## config.mk

```make
export PLATFORM = ihp-sg13g2
export DESIGN_NAME = i2s_clkws_cfg_seq_flat
export DESIGN_NICKNAME = d
export VERILOG_FILES = /design/src/rtl/i2s_clkws_cfg_seq_if.sv /design/src/rtl/i2s_clkws_cfg_seq.sv /design/src/flat_wrapper.sv
export SDC_FILE = /design/constraint.sdc
export NUM_CORES = 1
export LEC_CHECK = 0
export BUFFER_PORTS_ARGS = -buffer_cell sg13g2_buf_1
export CAP_MARGIN = 20
export CORE_ASPECT_RATIO = 0.9
export CORE_UTILIZATION = 50
export CTS_CLUSTER_SIZE = 5
export DETAILED_ROUTE_END_ITERATION = 10
export HOLD_SLACK_MARGIN = 0.1
export PLACE_DENSITY_LB_ADDON = 0.05
export SLEW_MARGIN = 20
export SYNTH_ARGS = -nofsm -noshare
export SYNTH_HDL_FRONTEND = slang
export SYNTH_SLANG_ARGS = --single-unit
```

## constraint.sdc

```tcl
create_clock -name clk_i -period 1.6 [get_ports clk_i]
set_input_delay 0.08 -clock clk_i [delete_from_list [all_inputs] [get_ports clk_i]]
set_output_delay 0.08 -clock clk_i [all_outputs]
set_load 0.05 [all_outputs]
```

## src/rtl/i2s_clkws_cfg_seq_if.sv

```systemverilog
// Configuration bus between the I2S register file and the clock/WS reconfiguration
// sequencer. Signal suffixes are from the sequencer's point of view.
interface i2s_clkws_cfg_seq_if #(
  parameter int unsigned DRAIN_W = 16
) ();
  // Requested configuration (register file -> sequencer)
  logic               cfg_commit_i;
  logic               cfg_master_en_i;
  logic               cfg_slave_en_i;
  logic               cfg_pdm_en_i;
  logic               cfg_sel_master_num_i;
  logic               cfg_sel_master_ext_i;
  logic               cfg_sel_slave_num_i;
  logic               cfg_sel_slave_ext_i;
  logic [15:0]        cfg_div_0_i;
  logic [15:0]        cfg_div_1_i;
  logic [4:0]         cfg_word_size_0_i;
  logic [4:0]         cfg_word_size_1_i;
  logic [3:0]         cfg_word_num_0_i;
  logic [3:0]         cfg_word_num_1_i;
  logic               cfg_master_dsp_en_i;
  logic               cfg_slave_dsp_en_i;
  logic [DRAIN_W-1:0] cfg_drain_cycles_i;
  logic [DRAIN_W-1:0] cfg_settle_cycles_i;

  // Applied configuration and status (sequencer -> generator / register file)
  logic               master_en_o;
  logic               slave_en_o;
  logic               pdm_en_o;
  logic               sel_master_num_o;
  logic               sel_master_ext_o;
  logic               sel_slave_num_o;
  logic               sel_slave_ext_o;
  logic [15:0]        div_0_o;
  logic [15:0]        div_1_o;
  logic [4:0]         word_size_0_o;
  logic [4:0]         word_size_1_o;
  logic [3:0]         word_num_0_o;
  logic [3:0]         word_num_1_o;
  logic               master_dsp_en_o;
  logic               slave_dsp_en_o;
  logic               busy_o;
  logic               done_o;
  logic               pending_o;

  modport master (
    output cfg_commit_i, cfg_master_en_i, cfg_slave_en_i, cfg_pdm_en_i,
           cfg_sel_master_num_i, cfg_sel_master_ext_i, cfg_sel_slave_num_i,
           cfg_sel_slave_ext_i, cfg_div_0_i, cfg_div_1_i, cfg_word_size_0_i,
           cfg_word_size_1_i, cfg_word_num_0_i, cfg_word_num_1_i,
           cfg_master_dsp_en_i, cfg_slave_dsp_en_i, cfg_drain_cycles_i,
           cfg_settle_cycles_i,
    input  master_en_o, slave_en_o, pdm_en_o, sel_master_num_o, sel_master_ext_o,
           sel_slave_num_o, sel_slave_ext_o, div_0_o, div_1_o, word_size_0_o,
           word_size_1_o, word_num_0_o, word_num_1_o, master_dsp_en_o,
           slave_dsp_en_o, busy_o, done_o, pending_o
  );

  modport slave (
    input  cfg_commit_i, cfg_master_en_i, cfg_slave_en_i, cfg_pdm_en_i,
           cfg_sel_master_num_i, cfg_sel_master_ext_i, cfg_sel_slave_num_i,
           cfg_sel_slave_ext_i, cfg_div_0_i, cfg_div_1_i, cfg_word_size_0_i,
           cfg_word_size_1_i, cfg_word_num_0_i, cfg_word_num_1_i,
           cfg_master_dsp_en_i, cfg_slave_dsp_en_i, cfg_drain_cycles_i,
           cfg_settle_cycles_i,
    output master_en_o, slave_en_o, pdm_en_o, sel_master_num_o, sel_master_ext_o,
           sel_slave_num_o, sel_slave_ext_o, div_0_o, div_1_o, word_size_0_o,
           word_size_1_o, word_num_0_o, word_num_1_o, master_dsp_en_o,
           slave_dsp_en_o, busy_o, done_o, pending_o
  );
endinterface

```

## src/rtl/i2s_clkws_cfg_seq.sv

```systemverilog
// Glitch-safe reconfiguration sequencer for the I2S clock/WS generator.
// Committed configuration is applied as: drop enables, drain, switch selects and
// dividers, settle, re-assert enables. One extra commit can be queued while busy.
module i2s_clkws_cfg_seq #(
  parameter int unsigned DRAIN_W = 16
) (
  input  logic                 clk_i,
  input  logic                 rst_i,
  i2s_clkws_cfg_seq_if.slave   bus
);

  // Everything except the enables; only ever updated in SWITCH.
  typedef struct packed {
    logic        sel_master_num;
    logic        sel_master_ext;
    logic        sel_slave_num;
    logic        sel_slave_ext;
    logic [15:0] div_0;
    logic [15:0] div_1;
    logic [4:0]  word_size_0;
    logic [4:0]  word_size_1;
    logic [3:0]  word_num_0;
    logic [3:0]  word_num_1;
    logic        master_dsp_en;
    logic        slave_dsp_en;
  } set_t;

  // Full commit snapshot; en is {master, slave, pdm}.
  typedef struct packed {
    logic [2:0]         en;
    set_t               set;
    logic [DRAIN_W-1:0] drain;
    logic [DRAIN_W-1:0] settle;
  } snap_t;

  // Staging keeps no drain count: it is consumed when the counter is loaded.
  typedef struct packed {
    logic [2:0]         en;
    set_t               set;
    logic [DRAIN_W-1:0] settle;
  } stage_t;

  typedef enum logic [2:0] {StIdle, StDrain, StSwitch, StSettle, StEnable} state_e;

  state_e             state_q;
  stage_t             stage_q;
  snap_t              pend_q;
  logic               pend_vld_q;
  logic [DRAIN_W-1:0] cnt_q;
  logic [2:0]         en_q;
  set_t               set_q;
  logic               busy_q;
  logic               done_q;

  snap_t snap;
  snap_t promo;

  // A drain count of zero still holds DRAIN for one cycle.
  function automatic logic [DRAIN_W-1:0] drain_load(input logic [DRAIN_W-1:0] d);
    return (d == '0) ? DRAIN_W'(1) : d;
  endfunction

  // Snapshot of the live request and the source used when chaining out of ENABLE.
  always_comb begin
    snap                    = '0;
    snap.en                 = {bus.cfg_master_en_i, bus.cfg_slave_en_i, bus.cfg_pdm_en_i};
    snap.set.sel_master_num = bus.cfg_sel_master_num_i;
    snap.set.sel_master_ext = bus.cfg_sel_master_ext_i;
    snap.set.sel_slave_num  = bus.cfg_sel_slave_num_i;
    snap.set.sel_slave_ext  = bus.cfg_sel_slave_ext_i;
    snap.set.div_0          = bus.cfg_div_0_i;
    snap.set.div_1          = bus.cfg_div_1_i;
    snap.set.word_size_0    = bus.cfg_word_size_0_i;
    snap.set.word_size_1    = bus.cfg_word_size_1_i;
    snap.set.word_num_0     = bus.cfg_word_num_0_i;
    snap.set.word_num_1     = bus.cfg_word_num_1_i;
    snap.set.master_dsp_en  = bus.cfg_master_dsp_en_i;
    snap.set.slave_dsp_en   = bus.cfg_slave_dsp_en_i;
    snap.drain              = bus.cfg_drain_cycles_i;
    snap.settle             = bus.cfg_settle_cycles_i;
    promo                   = pend_vld_q ? pend_q : snap;
  end

  // Sequencer FSM with all outputs registered.
  always_ff @(posedge clk_i) begin
    if (rst_i) begin
      state_q    <= StIdle;
      stage_q    <= '0;
      pend_q     <= '0;
      pend_vld_q <= 1'b0;
      cnt_q      <= '0;
      en_q       <= '0;
      set_q      <= '0;
      busy_q     <= 1'b0;
      done_q     <= 1'b0;
    end else begin
      done_q <= 1'b0;
      // Commits outside IDLE land in the one-deep pending slot, last one wins.
      if (bus.cfg_commit_i && (state_q != StIdle)) begin
        pend_q     <= snap;
        pend_vld_q <= 1'b1;
      end
      unique case (state_q)
        StIdle: begin
          if (bus.cfg_commit_i) begin
            stage_q <= '{en: snap.en, set: snap.set, settle: snap.settle};
            en_q    <= '0;
            busy_q  <= 1'b1;
            if (|en_q) begin
              cnt_q   <= drain_load(snap.drain);
              state_q <= StDrain;
            end else begin
              state_q <= StSwitch;
            end
          end
        end
        StDrain: begin
          cnt_q <= cnt_q - DRAIN_W'(1);
          if (cnt_q == DRAIN_W'(1)) state_q <= StSwitch;
        end
        StSwitch: begin
          set_q <= stage_q.set;
          if (stage_q.settle != '0) begin
            cnt_q   <= stage_q.settle;
            state_q <= StSettle;
          end else begin
            en_q    <= stage_q.en;
            done_q  <= 1'b1;
            state_q <= StEnable;
          end
        end
        StSettle: begin
          cnt_q <= cnt_q - DRAIN_W'(1);
          if (cnt_q == DRAIN_W'(1)) begin
            en_q    <= stage_q.en;
            done_q  <= 1'b1;
            state_q <= StEnable;
          end
        end
        StEnable: begin
          // Enables were just raised, so a queued (or same-cycle) commit must drain.
          if (pend_vld_q || bus.cfg_commit_i) begin
            stage_q <= '{en: promo.en, set: promo.set, settle: promo.settle};
            cnt_q   <= drain_load(promo.drain);
            en_q    <= '0;
            state_q <= StDrain;
            // A commit consumed directly here must not also stay queued.
            if (!(pend_vld_q && bus.cfg_commit_i)) pend_vld_q <= 1'b0;
          end else begin
            busy_q  <= 1'b0;
            state_q <= StIdle;
          end
        end
        default: state_q <= StIdle;
      endcase
    end
  end

  assign bus.master_en_o      = en_q[2];
  assign bus.slave_en_o       = en_q[1];
  assign bus.pdm_en_o         = en_q[0];
  assign bus.sel_master_num_o = set_q.sel_master_num;
  assign bus.sel_master_ext_o = set_q.sel_master_ext;
  assign bus.sel_slave_num_o  = set_q.sel_slave_num;
  assign bus.sel_slave_ext_o  = set_q.sel_slave_ext;
  assign bus.div_0_o          = set_q.div_0;
  assign bus.div_1_o          = set_q.div_1;
  assign bus.word_size_0_o    = set_q.word_size_0;
  assign bus.word_size_1_o    = set_q.word_size_1;
  assign bus.word_num_0_o     = set_q.word_num_0;
  assign bus.word_num_1_o     = set_q.word_num_1;
  assign bus.master_dsp_en_o  = set_q.master_dsp_en;
  assign bus.slave_dsp_en_o   = set_q.slave_dsp_en;
  assign bus.busy_o           = busy_q;
  assign bus.done_o           = done_q;
  assign bus.pending_o        = pend_vld_q;

endmodule

```

## src/flat_wrapper.sv

```systemverilog
// flat-port wrapper written by rule: the top's interface ports become plain ports
module i2s_clkws_cfg_seq_flat 
#(
  parameter int unsigned DRAIN_W = 16
)
  (clk_i, rst_i, bus_cfg_commit_i, bus_cfg_master_en_i, bus_cfg_slave_en_i, bus_cfg_pdm_en_i, bus_cfg_sel_master_num_i, bus_cfg_sel_master_ext_i, bus_cfg_sel_slave_num_i, bus_cfg_sel_slave_ext_i, bus_cfg_div_0_i, bus_cfg_div_1_i, bus_cfg_word_size_0_i, bus_cfg_word_size_1_i, bus_cfg_word_num_0_i, bus_cfg_word_num_1_i, bus_cfg_master_dsp_en_i, bus_cfg_slave_dsp_en_i, bus_cfg_drain_cycles_i, bus_cfg_settle_cycles_i, bus_master_en_o, bus_slave_en_o, bus_pdm_en_o, bus_sel_master_num_o, bus_sel_master_ext_o, bus_sel_slave_num_o, bus_sel_slave_ext_o, bus_div_0_o, bus_div_1_o, bus_word_size_0_o, bus_word_size_1_o, bus_word_num_0_o, bus_word_num_1_o, bus_master_dsp_en_o, bus_slave_dsp_en_o, bus_busy_o, bus_done_o, bus_pending_o);
  i2s_clkws_cfg_seq_if #(.DRAIN_W(DRAIN_W)) bus_i ();
  input  logic clk_i;
  input  logic rst_i;
  input wire logic [$bits(bus_i.cfg_commit_i)-1:0] bus_cfg_commit_i;
  input wire logic [$bits(bus_i.cfg_master_en_i)-1:0] bus_cfg_master_en_i;
  input wire logic [$bits(bus_i.cfg_slave_en_i)-1:0] bus_cfg_slave_en_i;
  input wire logic [$bits(bus_i.cfg_pdm_en_i)-1:0] bus_cfg_pdm_en_i;
  input wire logic [$bits(bus_i.cfg_sel_master_num_i)-1:0] bus_cfg_sel_master_num_i;
  input wire logic [$bits(bus_i.cfg_sel_master_ext_i)-1:0] bus_cfg_sel_master_ext_i;
  input wire logic [$bits(bus_i.cfg_sel_slave_num_i)-1:0] bus_cfg_sel_slave_num_i;
  input wire logic [$bits(bus_i.cfg_sel_slave_ext_i)-1:0] bus_cfg_sel_slave_ext_i;
  input wire logic [$bits(bus_i.cfg_div_0_i)-1:0] bus_cfg_div_0_i;
  input wire logic [$bits(bus_i.cfg_div_1_i)-1:0] bus_cfg_div_1_i;
  input wire logic [$bits(bus_i.cfg_word_size_0_i)-1:0] bus_cfg_word_size_0_i;
  input wire logic [$bits(bus_i.cfg_word_size_1_i)-1:0] bus_cfg_word_size_1_i;
  input wire logic [$bits(bus_i.cfg_word_num_0_i)-1:0] bus_cfg_word_num_0_i;
  input wire logic [$bits(bus_i.cfg_word_num_1_i)-1:0] bus_cfg_word_num_1_i;
  input wire logic [$bits(bus_i.cfg_master_dsp_en_i)-1:0] bus_cfg_master_dsp_en_i;
  input wire logic [$bits(bus_i.cfg_slave_dsp_en_i)-1:0] bus_cfg_slave_dsp_en_i;
  input wire logic [$bits(bus_i.cfg_drain_cycles_i)-1:0] bus_cfg_drain_cycles_i;
  input wire logic [$bits(bus_i.cfg_settle_cycles_i)-1:0] bus_cfg_settle_cycles_i;
  output wire logic [$bits(bus_i.master_en_o)-1:0] bus_master_en_o;
  output wire logic [$bits(bus_i.slave_en_o)-1:0] bus_slave_en_o;
  output wire logic [$bits(bus_i.pdm_en_o)-1:0] bus_pdm_en_o;
  output wire logic [$bits(bus_i.sel_master_num_o)-1:0] bus_sel_master_num_o;
  output wire logic [$bits(bus_i.sel_master_ext_o)-1:0] bus_sel_master_ext_o;
  output wire logic [$bits(bus_i.sel_slave_num_o)-1:0] bus_sel_slave_num_o;
  output wire logic [$bits(bus_i.sel_slave_ext_o)-1:0] bus_sel_slave_ext_o;
  output wire logic [$bits(bus_i.div_0_o)-1:0] bus_div_0_o;
  output wire logic [$bits(bus_i.div_1_o)-1:0] bus_div_1_o;
  output wire logic [$bits(bus_i.word_size_0_o)-1:0] bus_word_size_0_o;
  output wire logic [$bits(bus_i.word_size_1_o)-1:0] bus_word_size_1_o;
  output wire logic [$bits(bus_i.word_num_0_o)-1:0] bus_word_num_0_o;
  output wire logic [$bits(bus_i.word_num_1_o)-1:0] bus_word_num_1_o;
  output wire logic [$bits(bus_i.master_dsp_en_o)-1:0] bus_master_dsp_en_o;
  output wire logic [$bits(bus_i.slave_dsp_en_o)-1:0] bus_slave_dsp_en_o;
  output wire logic [$bits(bus_i.busy_o)-1:0] bus_busy_o;
  output wire logic [$bits(bus_i.done_o)-1:0] bus_done_o;
  output wire logic [$bits(bus_i.pending_o)-1:0] bus_pending_o;
  assign bus_i.cfg_commit_i = bus_cfg_commit_i;
  assign bus_i.cfg_master_en_i = bus_cfg_master_en_i;
  assign bus_i.cfg_slave_en_i = bus_cfg_slave_en_i;
  assign bus_i.cfg_pdm_en_i = bus_cfg_pdm_en_i;
  assign bus_i.cfg_sel_master_num_i = bus_cfg_sel_master_num_i;
  assign bus_i.cfg_sel_master_ext_i = bus_cfg_sel_master_ext_i;
  assign bus_i.cfg_sel_slave_num_i = bus_cfg_sel_slave_num_i;
  assign bus_i.cfg_sel_slave_ext_i = bus_cfg_sel_slave_ext_i;
  assign bus_i.cfg_div_0_i = bus_cfg_div_0_i;
  assign bus_i.cfg_div_1_i = bus_cfg_div_1_i;
  assign bus_i.cfg_word_size_0_i = bus_cfg_word_size_0_i;
  assign bus_i.cfg_word_size_1_i = bus_cfg_word_size_1_i;
  assign bus_i.cfg_word_num_0_i = bus_cfg_word_num_0_i;
  assign bus_i.cfg_word_num_1_i = bus_cfg_word_num_1_i;
  assign bus_i.cfg_master_dsp_en_i = bus_cfg_master_dsp_en_i;
  assign bus_i.cfg_slave_dsp_en_i = bus_cfg_slave_dsp_en_i;
  assign bus_i.cfg_drain_cycles_i = bus_cfg_drain_cycles_i;
  assign bus_i.cfg_settle_cycles_i = bus_cfg_settle_cycles_i;
  assign bus_master_en_o = bus_i.master_en_o;
  assign bus_slave_en_o = bus_i.slave_en_o;
  assign bus_pdm_en_o = bus_i.pdm_en_o;
  assign bus_sel_master_num_o = bus_i.sel_master_num_o;
  assign bus_sel_master_ext_o = bus_i.sel_master_ext_o;
  assign bus_sel_slave_num_o = bus_i.sel_slave_num_o;
  assign bus_sel_slave_ext_o = bus_i.sel_slave_ext_o;
  assign bus_div_0_o = bus_i.div_0_o;
  assign bus_div_1_o = bus_i.div_1_o;
  assign bus_word_size_0_o = bus_i.word_size_0_o;
  assign bus_word_size_1_o = bus_i.word_size_1_o;
  assign bus_word_num_0_o = bus_i.word_num_0_o;
  assign bus_word_num_1_o = bus_i.word_num_1_o;
  assign bus_master_dsp_en_o = bus_i.master_dsp_en_o;
  assign bus_slave_dsp_en_o = bus_i.slave_dsp_en_o;
  assign bus_busy_o = bus_i.busy_o;
  assign bus_done_o = bus_i.done_o;
  assign bus_pending_o = bus_i.pending_o;
  i2s_clkws_cfg_seq #(.DRAIN_W(DRAIN_W)) u_core (.clk_i(clk_i), .rst_i(rst_i), .bus(bus_i));
endmodule
```

==> metrics.cfg <==
[outcome]
outcome = complete, no violations

[logic_synthesis]
synth-seq-cells = 247
synth_cell_types = 33
yosys_warnings = 1
synthCells = 1387
ys_seq_area_share_pct = 53.2
syn_area_per_cell_sq_um = 16.4
syn-cell-area_sq_um = 22700

[worst_setup_path]
crit_chain = nor2_2 > nand2_1 > o21ai_1 > buf_1 > nor3_1 > o21ai_1
worstPathArrival_ps = 1660
end_kind = flip-flop
cp_slowest_cell = o21ai_1
crit_type = reg -> reg
cpMostUsedCell = o21ai_1
worstPathRequired_ps = 1790
cp-start-kind = flip-flop
slowest_delay_ps = 370
cp_max_fo = 8

[clock_tree]
cts_sinks = 247
cts_tree = built
cts-buffers-inserted = 59
cts-root-buf = buf_8
cts.clk_slew.worst_paths_ps = 20
clk_latency_ps = 330
postCtsResizedCells = 0
clockBufferDepth = 3
ctsHtreeMaxLevel = 3

[global_route]
antenna_found_initial = 0
track_usage_pct = 10.4
grt_overflow = 0
grt_pass1_vias = 11700
grt_max_degree = 9
grt_first_pass_wirelength_mm = 76.5

[floorplan]
io_pins = 156
die_h_um = 237
rows = 53
start_util_pct = 50.6
die_w_um = 260
tap_cells = 0
dieArea_sq_um = 61600
core-area_sq_um = 44900

[drt]
route.metal3.wl_mm = 21.2
wl_metal2_mm = 26.1
drtAntennaViolNets = 0
wl_metal4_um = 978
drt_iter0_drc = 556
first_pass_iters = 4
routed_wl_mm = 48.4
top_layer = Metal5
routedWlPerCell_um = 24.0
drcViolationCount = 0
viasPerCell = 5.45
vias = 11000

[power_and_ir_drop]
p_total_mw = 23.8
power_density_nw_per_um2 = 784
peakVddDrop_uv = 27800
p_leak_nw = 1100

[timing]
finalSetupViolCount = 0
max_slew_margin_pct = 81.9
period_share_pct = 91.8
min_period_ps = 1470
fin_skew_ps = 11.4
hold_violations = 0
setup_tns_ps = 0
rsz0062_at_grt = false
drv_fanout = 0
max_freq_mhz = 681
slew_viol_final = 0
hold_ws_ps = 288
worst_slew_pin_slew_ps = 453

[run]
cap_violations = 0

[layout]
final_util_pct = 67.5
areaGrowthSynthToFinish_pct = 33.3
fin_cells = 2013
fin_nets = 2102
layout-drive-gt1-share_pct = 5.71
antenna_cells = 0
nFillCells = 2238

[placement]
portBuffers = 155
placed_cells = 1854
place_hpwl_mm = 36.7
place.gp.congestion = 0.526

[min_path]
hp-class = reg -> reg

cells in the final DEF, fill, tap and decap left out, drive strengths merged, types with 11 or more instances in the layout:
cell type and count:
a21oi 165, a221oi 13, and2 11, buf 403
dfrbpq 247, dlygate4sd3 93, mux2 95, nand2 323
nand2b 14, nand3 17, nor2 175, nor2b 13
nor3 98, nor4 21, o21ai 26, tiehi 247
kinds of logic (layout without fill, tap and decap cells):
| logic type | Yosys count | after routing | synth area share (%) |
|---|---|---|---|
| compound gates | 218 | 218 | 9.18 |
| buf+inv | 125 | 505 | 4.88 |
| mux | 95 | 95 | 7.58 |
| flops | 247 | 247 | 53.2 |
| simple gates | 701 | 701 | 25.1 |
| other cells | 1 | 247 | 0.0319 |
layout make-up:
cell class / count / area, sq um / area share (%)
Sequential cell: 247 / 12100 / 39.9
Inverter: 9 / 50.8 / 0.168
Timing Repair Buffer: 430 / 4080 / 13.5
Clock buffer: 66 / 2780 / 9.16
Multi-Input combinational cell: 1014 / 9510 / 31.4
Tie cell: 247 / 1790 / 5.91
timing repair:
item                      4_1_cts  5_1_grt
hold endpoints to repair      163        0
hold buffers                   93        0
setup buffers                   0        0
worst paths after layout:
| check | slack (ps) | endpoint | cells after the start | start |
|---|---|---|---|---|
| setup / recovery | 130 | u_core.cnt_q[14] | 6 | u_core.state_q[0] |
| hold / removal | 290 | u_core.bus.div_1_o[10] | 2 | u_core.stage_q[46] |
| setup reg to reg | 130 | u_core.cnt_q[14] | 6 | u_core.state_q[0] |
| hold reg to reg | 290 | u_core.bus.div_1_o[10] | 2 | u_core.stage_q[46] |
state kept, by name, indices dropped and copies added, names as in the netlist, 3 cells and up:
signal	flops
u_core.bus.div_0_o	16
u_core.bus.div_1_o	16
u_core.bus.word_num_0_o	4
u_core.bus.word_num_1_o	4
u_core.bus.word_size_0_o	5
u_core.bus.word_size_1_o	5
u_core.cnt_q	16
u_core.en_q	3
u_core.pend_q	91
u_core.stage_q	75
u_core.state_q	3
layer usage:
metal	vias to the layer above	GRT usage, %
Metal2	4938	26.1
Metal4	4	0.151
Metal5	-	0.0998
Metal1	5891	-
Metal3	142	16.3
synth_stat cells (all sizes together):
cell	n	area [sq um]
buf	116	1060
or4	5	72.6
nor2b	13	118
or3	1	12.7
nand3	17	154
a21o	7	88.9
o21ai	26	236
and4	2	29.0
tiehi	1	7.26
nand4	9	98.0
nand2b	14	127
nor4	21	316
and3	7	88.9
and2	11	99.8
a221oi	13	189
a22oi	7	75.9
a21oi	165	1500
nor3	98	904
inv	9	50.8
nand2	323	2350
nor2	175	1290
or2	4	36.3
mux2	95	1720
dfrbpq	247	12100
nand3b	1	12.7
power breakdown:
group	internal, mW	switching (mW)
clock network	5.49	2.22
registers	10.2	0.562
logic	1.97	3.33
total	17.6	6.11
critical path, delay by kind of cell (launching register included):
kind	cells	cell delay [ps]
AOI/OAI and AO/OA	2	480
and+or+nand+nor	3	380
DFF	1	250
buffers and inverters	1	220
stage by stage:
step	setup WS (ps)	area, sq um
floorplan	288	24500
global placement	172	26000
detailed placement	153	26000
CTS	149	30300
global route	8.44	30300
finish	131	30300
(Power assumes the default switching activity.)
